==> src/rtl/l2_req_scheduler.sv <==
// L2 request scheduler: arbitrates icache, dcache and prefetcher line requests
// onto a single L2 port, one transaction at a time. Dcache normally wins, but
// a bounded run of dcache grants while icache waits forces an icache grant.
module l2_req_scheduler #(
    parameter int unsigned MAX_D_BURST = 3
) (
    input  logic         clk,
    input  logic         reset_n,

    input  logic         i_read,
    input  logic [31:0]  i_address,
    output logic [255:0] i_rdata,
    output logic         i_resp,

    input  logic         d_read,
    input  logic         d_write,
    input  logic [31:0]  d_address,
    input  logic [255:0] d_wdata,
    output logic [255:0] d_rdata,
    output logic         d_resp,

    input  logic         p_read,
    input  logic [31:0]  p_address,
    output logic [255:0] p_rdata,
    output logic         p_resp,

    output logic         l2_read,
    output logic         l2_write,
    output logic [31:0]  l2_address,
    output logic [255:0] l2_wdata,
    input  logic [255:0] l2_rdata,
    input  logic         l2_resp
);

    localparam logic [1:0] IDLE   = 2'd0;
    localparam logic [1:0] SERV_D = 2'd1;
    localparam logic [1:0] SERV_I = 2'd2;
    localparam logic [1:0] SERV_P = 2'd3;

    // Streak counter is 4 bits, enough for the legal burst range 1..15.
    localparam logic [3:0] D_BURST    = 4'(MAX_D_BURST);
    localparam logic [3:0] STREAK_SAT = 4'hF;

    logic [1:0]   state_q, state_d;
    logic [3:0]   d_streak_q, d_streak_d;
    logic [31:0]  addr_q, addr_d;
    logic [255:0] wdata_q, wdata_d;
    logic         write_q, write_d;

    logic         d_req;
    logic         i_force;
    logic         grant_d;
    logic         grant_i;
    logic         grant_p;
    logic [3:0]   streak_inc;

    // Arbitration among requests sampled in the current cycle.
    always_comb begin
        d_req   = d_read | d_write;
        // Icache overrides dcache only once the dcache run has hit the limit.
        i_force = i_read && (d_streak_q == D_BURST);
        grant_d = d_req && !i_force;
        grant_i = i_read && !grant_d;
        // Prefetch only gets the port when nobody else is asking.
        grant_p = p_read && !d_req && !i_read;
        streak_inc = (d_streak_q == STREAK_SAT) ? STREAK_SAT : d_streak_q + 4'd1;
    end

    // Next-state: grant in IDLE, hold in SERV_x until l2_resp, then back to IDLE.
    always_comb begin
        state_d    = state_q;
        d_streak_d = d_streak_q;
        addr_d     = addr_q;
        wdata_d    = wdata_q;
        write_d    = write_q;
        case (state_q)
            IDLE: begin
                if (grant_d) begin
                    state_d = SERV_D;
                    addr_d  = d_address;
                    // A simultaneous read+write is served as a writeback.
                    write_d = d_write;
                    wdata_d = d_write ? d_wdata : '0;
                    // Only count dcache grants that actually made icache wait.
                    d_streak_d = i_read ? streak_inc : 4'd0;
                end else if (grant_i) begin
                    state_d    = SERV_I;
                    addr_d     = i_address;
                    write_d    = 1'b0;
                    wdata_d    = '0;
                    d_streak_d = 4'd0;
                end else if (grant_p) begin
                    state_d = SERV_P;
                    addr_d  = p_address;
                    write_d = 1'b0;
                    wdata_d = '0;
                end
            end
            SERV_D, SERV_I, SERV_P: begin
                // Requester drops are ignored; the transaction always completes.
                if (l2_resp) begin
                    state_d = IDLE;
                end
            end
            default: state_d = IDLE;
        endcase
    end

    // State and latched transaction registers, async cleared on reset.
    always_ff @(posedge clk or negedge reset_n) begin
        if (!reset_n) begin
            state_q    <= IDLE;
            d_streak_q <= 4'd0;
            addr_q     <= 32'd0;
            wdata_q    <= '0;
            write_q    <= 1'b0;
        end else begin
            state_q    <= state_d;
            d_streak_q <= d_streak_d;
            addr_q     <= addr_d;
            wdata_q    <= wdata_d;
            write_q    <= write_d;
        end
    end

    // L2 command and requester completions, driven only from state and latches.
    always_comb begin
        l2_read    = (state_q != IDLE) && !write_q;
        l2_write   = (state_q == SERV_D) && write_q;
        l2_address = addr_q;
        l2_wdata   = wdata_q;

        // l2_resp in IDLE matches no SERV state and so produces no completion.
        d_resp = (state_q == SERV_D) && l2_resp;
        i_resp = (state_q == SERV_I) && l2_resp;
        p_resp = (state_q == SERV_P) && l2_resp;

        // Read data is broadcast; each *_resp alone qualifies it.
        i_rdata = l2_rdata;
        d_rdata = l2_rdata;
        p_rdata = l2_rdata;
    end

endmodule

==> config.mk <==
export PLATFORM = ihp-sg13g2
export DESIGN_NAME = l2_req_scheduler
export DESIGN_NICKNAME = d
export VERILOG_FILES = /design/src/rtl/l2_req_scheduler.sv
export SDC_FILE = /design/constraint.sdc
export NUM_CORES = 1
export LEC_CHECK = 0
export BUFFER_PORTS_ARGS = -buffer_cell sg13g2_buf_2
export CAP_MARGIN = 5
export CORE_AREA = 18 18 552 555
export DETAILED_ROUTE_END_ITERATION = 10
export DIE_AREA = 0 0 570 573
export SETUP_SLACK_MARGIN = 0.15
export SYNTH_ARGS = -nofsm -noshare
export SYNTH_HDL_FRONTEND = slang
export SYNTH_SLANG_ARGS = --single-unit
export TNS_END_PERCENT = 100
==> constraint.sdc <==
create_clock -name clk -period 3 [get_ports clk]
set_clock_uncertainty 0.15 [all_clocks]
set_input_delay 0.3 -clock clk [delete_from_list [all_inputs] [get_ports clk]]
set_output_delay 0.3 -clock clk [all_outputs]
set_load 0.01 [all_outputs]
==> results.toml, run 1 <==
[status]
outcome = "stopped before the end"
lastStage = "detailed routing"
error = "[ERROR DRT-0255] Maze Route cannot find path of net l2_rdata[75] in worker of routeBox ( 100800 554400 ) ( 151200 573000 )."

[clocking]
cts_htree_levels = 3
clockBufferDepth = 3
cts_root_buffer = "buf_16"
cts.repair.resized = 0
cts.sinks = 295
cts_made_buffers = 46

[logic_synthesis]
synth.net_count = 2545
synth_flop_cell = "dfrbpq_1"
syn_area_per_cell_um2 = 15.6
ys_ff_latch = 295
synth_warnings = 1
synth_cell_types = 26
synthesis.area_um2 = 30200
syn_inst = 1930
synth_top_cell_by_area = "dfrbpq_1"
synthTopCellsByArea = "dfrbpq_1 (48%), buf_1 (19%), a21o_1 (11%)"
synth.top_cell.area_share_pct = 47.8
seq_area_frac_synth_pct = 47.8

[die]
ios = 1676
dieHeight_um = 573
start_util_pct = 10.6
dieWidth_um = 570
fp-row-count = 141

[placed_design]
post-place-cells = 1900
post-dp-hpwl_um = 154000
place.gp.congestion = 0.650
port_buffers = 651

[grt]
grt_max_degree = 9
grtUsageTotal_pct = 6.79
grt_overflow = 0
grt_pass1_vias = 14300
antenna_found_initial = 24
grt_pass1_wl_um = 218000
-- routing by layer --
metal   GRT usage (%)
Metal5          0.405
Metal4           2.16
Metal3           10.7
Metal2           14.4
-- cell families after synthesis --
kind of cell / synth area share, %
buf+inv: 24.8
simple gates: 10.4
compound gates: 13.1
flops: 47.8
mux: 3.84
-- through the flow --
step                worst slack [ps]  util [%]  instance area (um2)
global placement                1020      10.6                30100
CTS                              988      12.1                34500
global route                     810      12.3                34900
detailed placement               969      10.6                30100
floorplan                       1630         -                30200
-- synthesized netlist by cell type, types with 2 or more instances --
master	count
buf_1	779
dfrbpq_1	295
a21oi_1	3
a21o_1	259
mux2_1	64
nand2_1	38
and2_1	259
a22oi_1	2
nand2b_1	2
and3_1	3
o21ai_1	69
nor2_1	5
buf_16	22
nand3_1	2
inv_1	35
nor2b_1	35
buf_2	36
buf_8	11
buf_4	4
-- timing repair --
action                                  4_1_cts  5_1_grt
hold buffers                                136       24
setup buffers                                 0        0
endpoints found under the setup margin        0        0
endpoints found under the hold margin       136       24
==> run 2, diff against run 1 <==
- CORE_AREA: 18 18 552 555 -> 18 18 562 565
- DIE_AREA: 0 0 570 573 -> 0 0 580 583
- PLACE_DENSITY_LB_ADDON: default -> 0.15
- SETUP_SLACK_MARGIN: 0.15 -> default
==> run 2 against run 1 <==
Global-route usage shrank 1.4 points. The run now ends clean. Synthesized cell count is the same. Synthesized area is the same.
==> results.toml, run 2 <==
[sta]
hold_violations = 0
final.setup.tns_ps = 0
min_period_over_period_pct = 65.6
finalSetupViolations = 0
maxSlewViolCount = 0
min_period_ps = 1970
max_slew_margin_pct = 86.4
fmax_mhz = 508
fanout_violations = 0
fin_ws_ps = 1030
rsz0062_at_grt = "no"
tightest_slew_ps = 342

[logic_synthesis]
synth_top_cell_by_area = "dfrbpq_1"
syn_area_per_cell_um2 = 15.6
synth.net_count = 2545
synth_comb_area_leader = "buffers and inverters"
synth_warnings = 1
synth_cell_types = 26
synth.most_common_cell = "buf_1"
synth_flop_cell = "dfrbpq_1"
synth.top_cell.area_share_pct = 47.8
syn_inst = 1930
muxShareOfSynthArea_pct = 3.84
synth_compound_area_share_pct = 13.1
synthesis.area_um2 = 30200
synth_commonest_cells = "buf_1 (779), dfrbpq_1 (295), a21o_1 (259), and2_1 (259), o21ai_1 (69)"
synth_simple_gate_area_share_pct = 10.4
ys_ff_latch = 295
synthTopCellsByArea = "dfrbpq_1 (48%), buf_1 (19%), a21o_1 (11%)"
seq_area_frac_synth_pct = 47.8
synth-xor-area-share_pct = 0

[grt]
grt_pass1_vias = 14900
antenna_found_initial = 6
grt_max_degree = 9
grt_overflow = 0
grtUsageTotal_pct = 5.37
grt_pass1_wl_um = 184000

[critical_path]
worst-path-max-fanout = 8
path_class = "reg -> reg"
worstSetupEndpointType = "flip-flop"
worst_path_max_delay_cell = "and3_2"
crit_arrival_ps = 2020
worst-path-buf-inv = 3
max_stage_delay_ps = 340
critical-path-top-delay-family = "simple AND/OR/NAND/NOR gates"
cp_cell_sequence = "nor2_2 -> nor2b_2 -> and3_2 -> buf_2 -> buf_1 -> buf_1 -> a21o_1"
required_ps = 3050
cp-start-kind = "flip-flop"
cp_common_cell = "buf_1"

[power]
power_w = 0.0183
p_leak_nw = 16400
peakVddDrop_mv = 3.63
cellPowerDensity_nw_per_um2 = 501

[drt]
drt-pass1-iter-count = 4
wl_per_cell_um = 66.0
drtIter0Drc = 490
antenna_left = 0
wl_metal3_um = 70700
via_per_inst = 6.03
drc = 0
wirelength_um = 146000
num_vias = 13300
wl_metal4_um = 11000
wl_metal2_um = 63200

[die]
dieArea_um2 = 338000
core_area_um2 = 296000
dieHeight_um = 583
nWellTaps = 0
ios = 1676
start_util_pct = 10.2
dieWidth_um = 580
fp-row-count = 144

[clocking]
cts.repair.resized = 0
clkTransAtPathRegs_ps = 30
cts_root_buffer = "buf_16"
cts_tree = "built"
cts_htree_levels = 3
cts_made_buffers = 47
cts.sinks = 295
clk_latency_ps = 300
clockBufferDepth = 3

[run]
maxCapViolations = 0

[layout]
nets = 2824
layout_commonest_cell = "buf_2"
drive_gt1_share_pct = 32.7
fin_util_pct = 12.3
antennaDiodeCount = 0
design_area_um2 = 36500
syn2layout_area_growth_pct = 20.9
final_cell_mix = "buf_2 (663), dfrbpq_1 (295), and2_1 (259), a21o_1 (259), dlygate4sd3_1 (246)"
largest_reg_flops = 256

[placed_design]
place_ws_ps = 611
place.gp.congestion = 0.558
dpl_cell_area_um2 = 30200
port_buffers = 651
post-dp-hpwl_um = 124000

[status]
outcome = "complete, no violations"

[hold_path]
worstHoldPathType = "in -> reg"
## run 2: cell counts after synthesis
No cell type changed its count.
## run 2: worst paths after layout
| kind | startpoint | cells past startpoint | slack (ps) | endpoint |
|---|---|---|---|---|
| worst max-delay path | state_q[0] | 7 | 1030 | l2_wdata[80] |
| worst min-delay path | d_wdata[171] | 2 | 70 | l2_wdata[171] |
| worst max register to register | state_q[0] | 7 | 1030 | l2_wdata[80] |
| worst min register to register | l2_address[0] | 2 | 130 | l2_address[0] |
| max in group asynchronous | reset_n | 6 | 1370 | l2_wdata[61] |
| min in group asynchronous | reset_n | 2 | 510 | l2_wdata[10] |
## run 2: cells by family (layout without fill, tap and decap cells)
logic type / after synthesis / in the layout
AND/OR/NAND/NOR: 351 / 351
buffers and inverters: 887 / 1170
multiplexers: 64 / 64
flip-flops: 295 / 295
AO/OA/AOI/OAI: 333 / 333
## run 2: cell type report
class,instances,area (um2)
Clock buffer,49,2220
Clock inverter,4,30.8
Fill cell,22000,259000
Inverter,35,191
Multi-Input combinational cell,748,8270
Sequential cell,295,14500
Timing Repair Buffer,1082,11300
## run 2: layer usage
metal   global-route usage [%]  vias up  part of all wire (%)
Metal1                       -     6242                     -
Metal2                    10.2     6562                    43
Metal3                    9.38      457                    48
Metal4                    1.93       80                   7.5
Metal5                   0.136        -                  0.80
## run 2: power breakdown
group          internal (W)  switching (W)
Sequential          0.00801       0.000646
Clock               0.00238        0.00140
Combinational       0.00268        0.00315
Total                0.0131        0.00520
## run 2: through the flow
step	std cells	hold WS [ps]
6_report	2213	72.4
5_1_grt	2213	3.56
2_1_floorplan	1930	136
3_3_place_gp	1914	129
4_1_cts	2207	0.722
3_5_place_dp	1914	128
## run 2: timing repair
item | CTS | global route
hold buffers | 240 | 6
endpoints found under the hold margin | 240 | 7
setup buffers | 0 | 0
Note: power is estimated with default switching activity, not from simulation.
==> run 3, diff against run 2 <==
- CORE_AREA: 18 18 562 565 -> 18 18 551 554
- DIE_AREA: 0 0 580 583 -> 0 0 569 572
- clock period: 3 -> 1.6 ns (I/O delays scaled with it)
==> run 3 against run 2 <==
Sequential share of layout area is 2.8 points lower. Register-to-register slack worse by 910 ps. Total power is 93% higher. Maximum frequency is 33% higher. Utilization is 1.5 points higher. Worst hold slack better by 21 ps. Sequential power is 91% higher. Cell count is 5.8% higher. Via count is 5.5% higher.
==> results.toml, run 3 (synthesis results as in run 2) <==
[die]
core_area_um2 = 284000
ios = 1676
start_util_pct = 10.6
dieHeight_um = 572
nWellTaps = 0
dieWidth_um = 569
dieArea_um2 = 325000
fp-row-count = 141

[critical_path]
cp-start-kind = "flip-flop"
worst-path-max-fanout = 6
crit_arrival_ps = 1510
required_ps = 1630
path_class = "reg -> reg"
worstSetupEndpointType = "flip-flop"

[clocking]
cts_htree_levels = 3
clk_latency_ps = 300
cts_tree = "built"
cts_made_buffers = 46
clkTransAtPathRegs_ps = 30
cts.sinks = 295
cts_root_buffer = "buf_16"
clockBufferDepth = 3

[drt]
num_vias = 14100
drc = 0
wl_metal3_um = 74200
drt-pass1-iter-count = 4
wirelength_um = 154000
antenna_left = 0
drtIter0Drc = 594
wl_metal2_um = 65800
via_per_inst = 6.01
top_layer = "Metal5"
wl_per_cell_um = 65.6
wl_metal4_um = 12600

[status]
outcome = "complete, no violations"

[power]
peakVddDrop_mv = 8.34
cellPowerDensity_nw_per_um2 = 902
p_leak_nw = 15600

[grt]
antenna_found_initial = 4
grtUsageTotal_pct = 5.91
grt_max_degree = 9
grt_overflow = 0
grt_pass1_wl_um = 196000
grt_pass1_vias = 15800

[layout]
fillers = 20800
layout_commonest_cell = "buf_2"
syn2layout_area_growth_pct = 29.9
drive_gt1_share_pct = 34.7
fin_util_pct = 13.8
design_area_um2 = 39200
final_cell_mix = "buf_2 (700), dlygate4sd3_1 (350), dfrbpq_1 (295), a21o_1 (259), and2_1 (258)"
largest_reg_flops = 256
nets = 2955
antennaDiodeCount = 0

[hold_path]
worstHoldPathType = "in -> reg"

[sta]
fanout_violations = 0
hold_violations = 0
fmax_mhz = 677
finalSetupViolations = 0
max_slew_margin_pct = 90.1
maxSlewViolCount = 0
min_period_ps = 1480
rsz0062_at_grt = "no"
tightest_slew_ps = 247
min_period_over_period_pct = 92.4

[placed_design]
port_buffers = 651
dpl_cell_area_um2 = 31300
place.gp.congestion = 0.591
post-dp-hpwl_um = 131000

[run]
maxCapViolations = 0
run 3: cell count changes in the layout (fill, tap and decap cells not counted), moves of 2 or more:
| cell | before | now |
|---|---|---|
| inv_2 | 2 | 0 |
| buf_8 | 2 | 39 |
| buf_2 | 663 | 700 |
| buf_4 | 3 | 16 |
| buf_1 | 168 | 107 |
| dlygate4sd3_1 | 246 | 350 |
| buf_16 | 49 | 51 |
run 3: worst max-delay path, stage by stage (launching register included):
cell           delay (ps)
dfrbpq_1              210
and2_2                140
a21o_1                130
buf_8                 100
mux2_1                160
dlygate4sd3_1         380
o21ai_1                80
run 3: stage by stage:
step	hold WS [ps]	total power [W]	setup WS (ps)	setup TNS, ps	instances
floorplan	107	0.0222	370	0	1930
global placement	129	0.0282	-20.2	-88.8	1938
detailed placement	129	0.0281	-139	-2260	1940
CTS	2.58	0.0359	7.35	0	2341
global route	34.5	0.0373	6.26	0	2342
finish	93.7	0.0354	122	0	2342
run 3: final timing paths:
check	cells past startpoint	end	start	slack, ps
worst max-delay path	6	l2_address[17]	d_streak_q[0]	120
worst min-delay path	4	l2_address[21]	p_address[21]	90
max in group asynchronous	5	l2_wdata[230]	reset_n	270
worst max register to register	6	l2_address[17]	d_streak_q[0]	120
worst min register to register	2	l2_address[14]	l2_address[14]	130
min in group asynchronous	2	l2_wdata[13]	reset_n	480
run 3: area by class of cell:
class / count / area (um2) / area share (%)
inverter: 35 / 191 / 0.486
timing repair buffer: 1214 / 14100 / 35.9
sequential: 295 / 14500 / 36.8
clock inverter: 1 / 5.44 / 0.0139
clock buffer: 49 / 2220 / 5.67
multi-input combinational: 748 / 8280 / 21.1
run 3: layer usage:
| metal | vias to the layer above | track usage [%] |
|---|---|---|
| Metal5 | - | 0.118 |
| Metal4 | 54 | 2.18 |
| Metal3 | 552 | 10.4 |
| Metal2 | 6995 | 11.1 |
| Metal1 | 6474 | - |
run 3: repair_timing:
item,in CTS,in global routing
hold buffers,350,0
pin swaps,0,1
setup buffers,1,1
gates resized for setup,1,5
hold endpoints to repair,294,0
setup endpoints to repair,8,18
run 3: report_power, final:
part	total [W]	switching [W]	internal, W
Combinational	0.0119	0.00591	0.00595
Clock	0.00706	0.00259	0.00446
Sequential	0.0165	0.00144	0.0150
Total	0.0354	0.00995	0.0254
==> run 4, diff against run 3 <==
==> constraint.sdc (replaced) <==
create_clock -name clk -period 1.6 [get_ports clk]
set_clock_uncertainty 0.15 [all_clocks]
set_input_delay 0.24 -clock clk [delete_from_list [all_inputs] [get_ports clk]]
set_output_delay 0.24 -clock clk [all_outputs]
set_load 0.01 [all_outputs]
==> run 4 against run 3 <==
Total power fell by 0.58%. Die area did not move. Sequential power barely moved. Via count fell by 0.30%. Sequential share of layout area rose by 0.66 points. Global-route usage barely moved. Maximum frequency rose by 1.9%. Combinational power barely moved.
==> results.toml, run 4 (synthesis results as in run 2) <==
[sta]
rsz0062_at_grt = "no"
whs_ps = 109
fmax_mhz = 690
min_period_over_period_pct = 90.6
max_slew_margin_pct = 85.3
min_period_ps = 1450
finalSetupViolations = 0
maxSlewViolCount = 0
fanout_violations = 0
tightest_slew_ps = 370
hold_violations = 0

[drt]
num_vias = 14000
drt-pass1-iter-count = 4
wl_per_cell_um = 66.6
drc = 0
antenna_left = 0
wirelength_um = 153000
via_per_inst = 6.09
drtIter0Drc = 565

[placed_design]
place.gp.congestion = 0.595
post-place-cells = 1952
post-dp-hpwl_um = 132000
port_buffers = 651

[grt]
grt_pass1_vias = 15600
grt_overflow = 0
antenna_found_initial = 3
grt_pass1_wl_um = 196000
grtUsageTotal_pct = 5.90
grt_max_degree = 9

[die]
ios = 1676
dieHeight_um = 572
fp-row-count = 141
start_util_pct = 10.6
dieArea_um2 = 325000
core_area_um2 = 284000
dieWidth_um = 569
nWellTaps = 0

[layout]
nets = 2917
layout_commonest_cell = "buf_2"
final_cell_mix = "buf_2 (714), dlygate4sd3_1 (302), dfrbpq_1 (295), and2_1 (259), a21o_1 (259)"
fillers = 20900
fin_util_pct = 13.6
final_cells = 2304
antennaDiodeCount = 0
multiInputGateArea_um2 = 8270
syn2layout_area_growth_pct = 27.6
drive_gt1_share_pct = 35.6
largest_reg_flops = 256
seq_area_um2 = 14500

[critical_path]
worst-path-max-fanout = 8
worstSetupEndpointType = "flip-flop"
path_class = "reg -> reg"
required_ps = 1620
startpoint = "state_q[1]"
r2r_start = "state_q[1]"
cp-start-kind = "flip-flop"
crit_arrival_ps = 1470

[clocking]
cts_root_buffer = "buf_16"
cts.sinks = 295
cts_htree_levels = 3
clkTransAtPathRegs_ps = 30
clockBufferDepth = 3
clk_latency_ps = 300
cts_tree = "built"
cts_made_buffers = 46
post-cts-setup-buffers = 0

[status]
outcome = "complete, no violations"

[power]
peakVddDrop_mv = 8.14
cellPowerDensity_nw_per_um2 = 913
power_w = 0.0352
p_leak_nw = 15600

[hold_path]
hold_path_startpoint = "i_address[8]"
worstHoldPathType = "in -> reg"

[run]
maxCapViolations = 0
-- run 4: cell count changes in the layout (fill, tap and decap cells not counted), sizes merged --
| cell | before | now |
|---|---|---|
| dlygate4sd3 | 350 | 302 |
| buf | 913 | 923 |
-- run 4: critical path: stages, from the launching register on --
cell,delay (ps)
dfrbpq_1,210
nor2_2,70
nor2b_2,110
buf_1,310
buf_1,250
o21ai_1,100
o21ai_1,100
-- run 4: per-stage QoR --
| stage | TNS [ps] | setup slack, ps | instance area [um2] |
|---|---|---|---|
| global route | 0 | 0.372 | 38500 |
| CTS | 0 | 6.59 | 38500 |
| detailed placement | -23270 | -468 | 31400 |
| floorplan | 0 | 294 | 30200 |
| global placement | -5420 | -98.1 | 31300 |
| finish | 0 | 150 | 38500 |
-- run 4: final timing paths --
check	endpoint	slack, ps	cells past startpoint
worst max-delay path	l2_address[10]	150	6
worst min-delay path	l2_address[8]	110	4
worst max register to register	l2_address[10]	150	6
worst min register to register	l2_address[9]	140	2
max in group asynchronous	l2_wdata[97]	510	5
min in group asynchronous	l2_address[2]	290	2
-- run 4: routing by layer --
metal,GRT usage (%),routed length (um),vias up
Metal1,-,-,6428
Metal2,11.0,65100,6969
Metal3,10.4,74200,559
Metal4,2.24,12800,77
Metal5,0.126,1290,-
-- run 4: layout make-up --
cell class                 instances  share of cell area, %
clock buffer                      49                   5.77
clock inverter                     1                 0.0141
timing repair buffer            1176                   34.8
inverter                          35                  0.494
multi-input combinational        748                   21.5
sequential                       295                   37.5
-- run 4: power breakdown --
part / total [W] / internal, W / switching [W]
Combinational: 0.0117 / 0.00584 / 0.00582
Sequential: 0.0165 / 0.0150 / 0.00147
Clock: 0.00703 / 0.00446 / 0.00255
Total: 0.0352 / 0.0253 / 0.00985
-- run 4: what timing repair did --
item | in CTS | in global routing
hold buffers | 298 | 4
resized for setup | 3 | 4
endpoints found under the setup margin | 50 | 42
hold endpoints to repair | 288 | 4
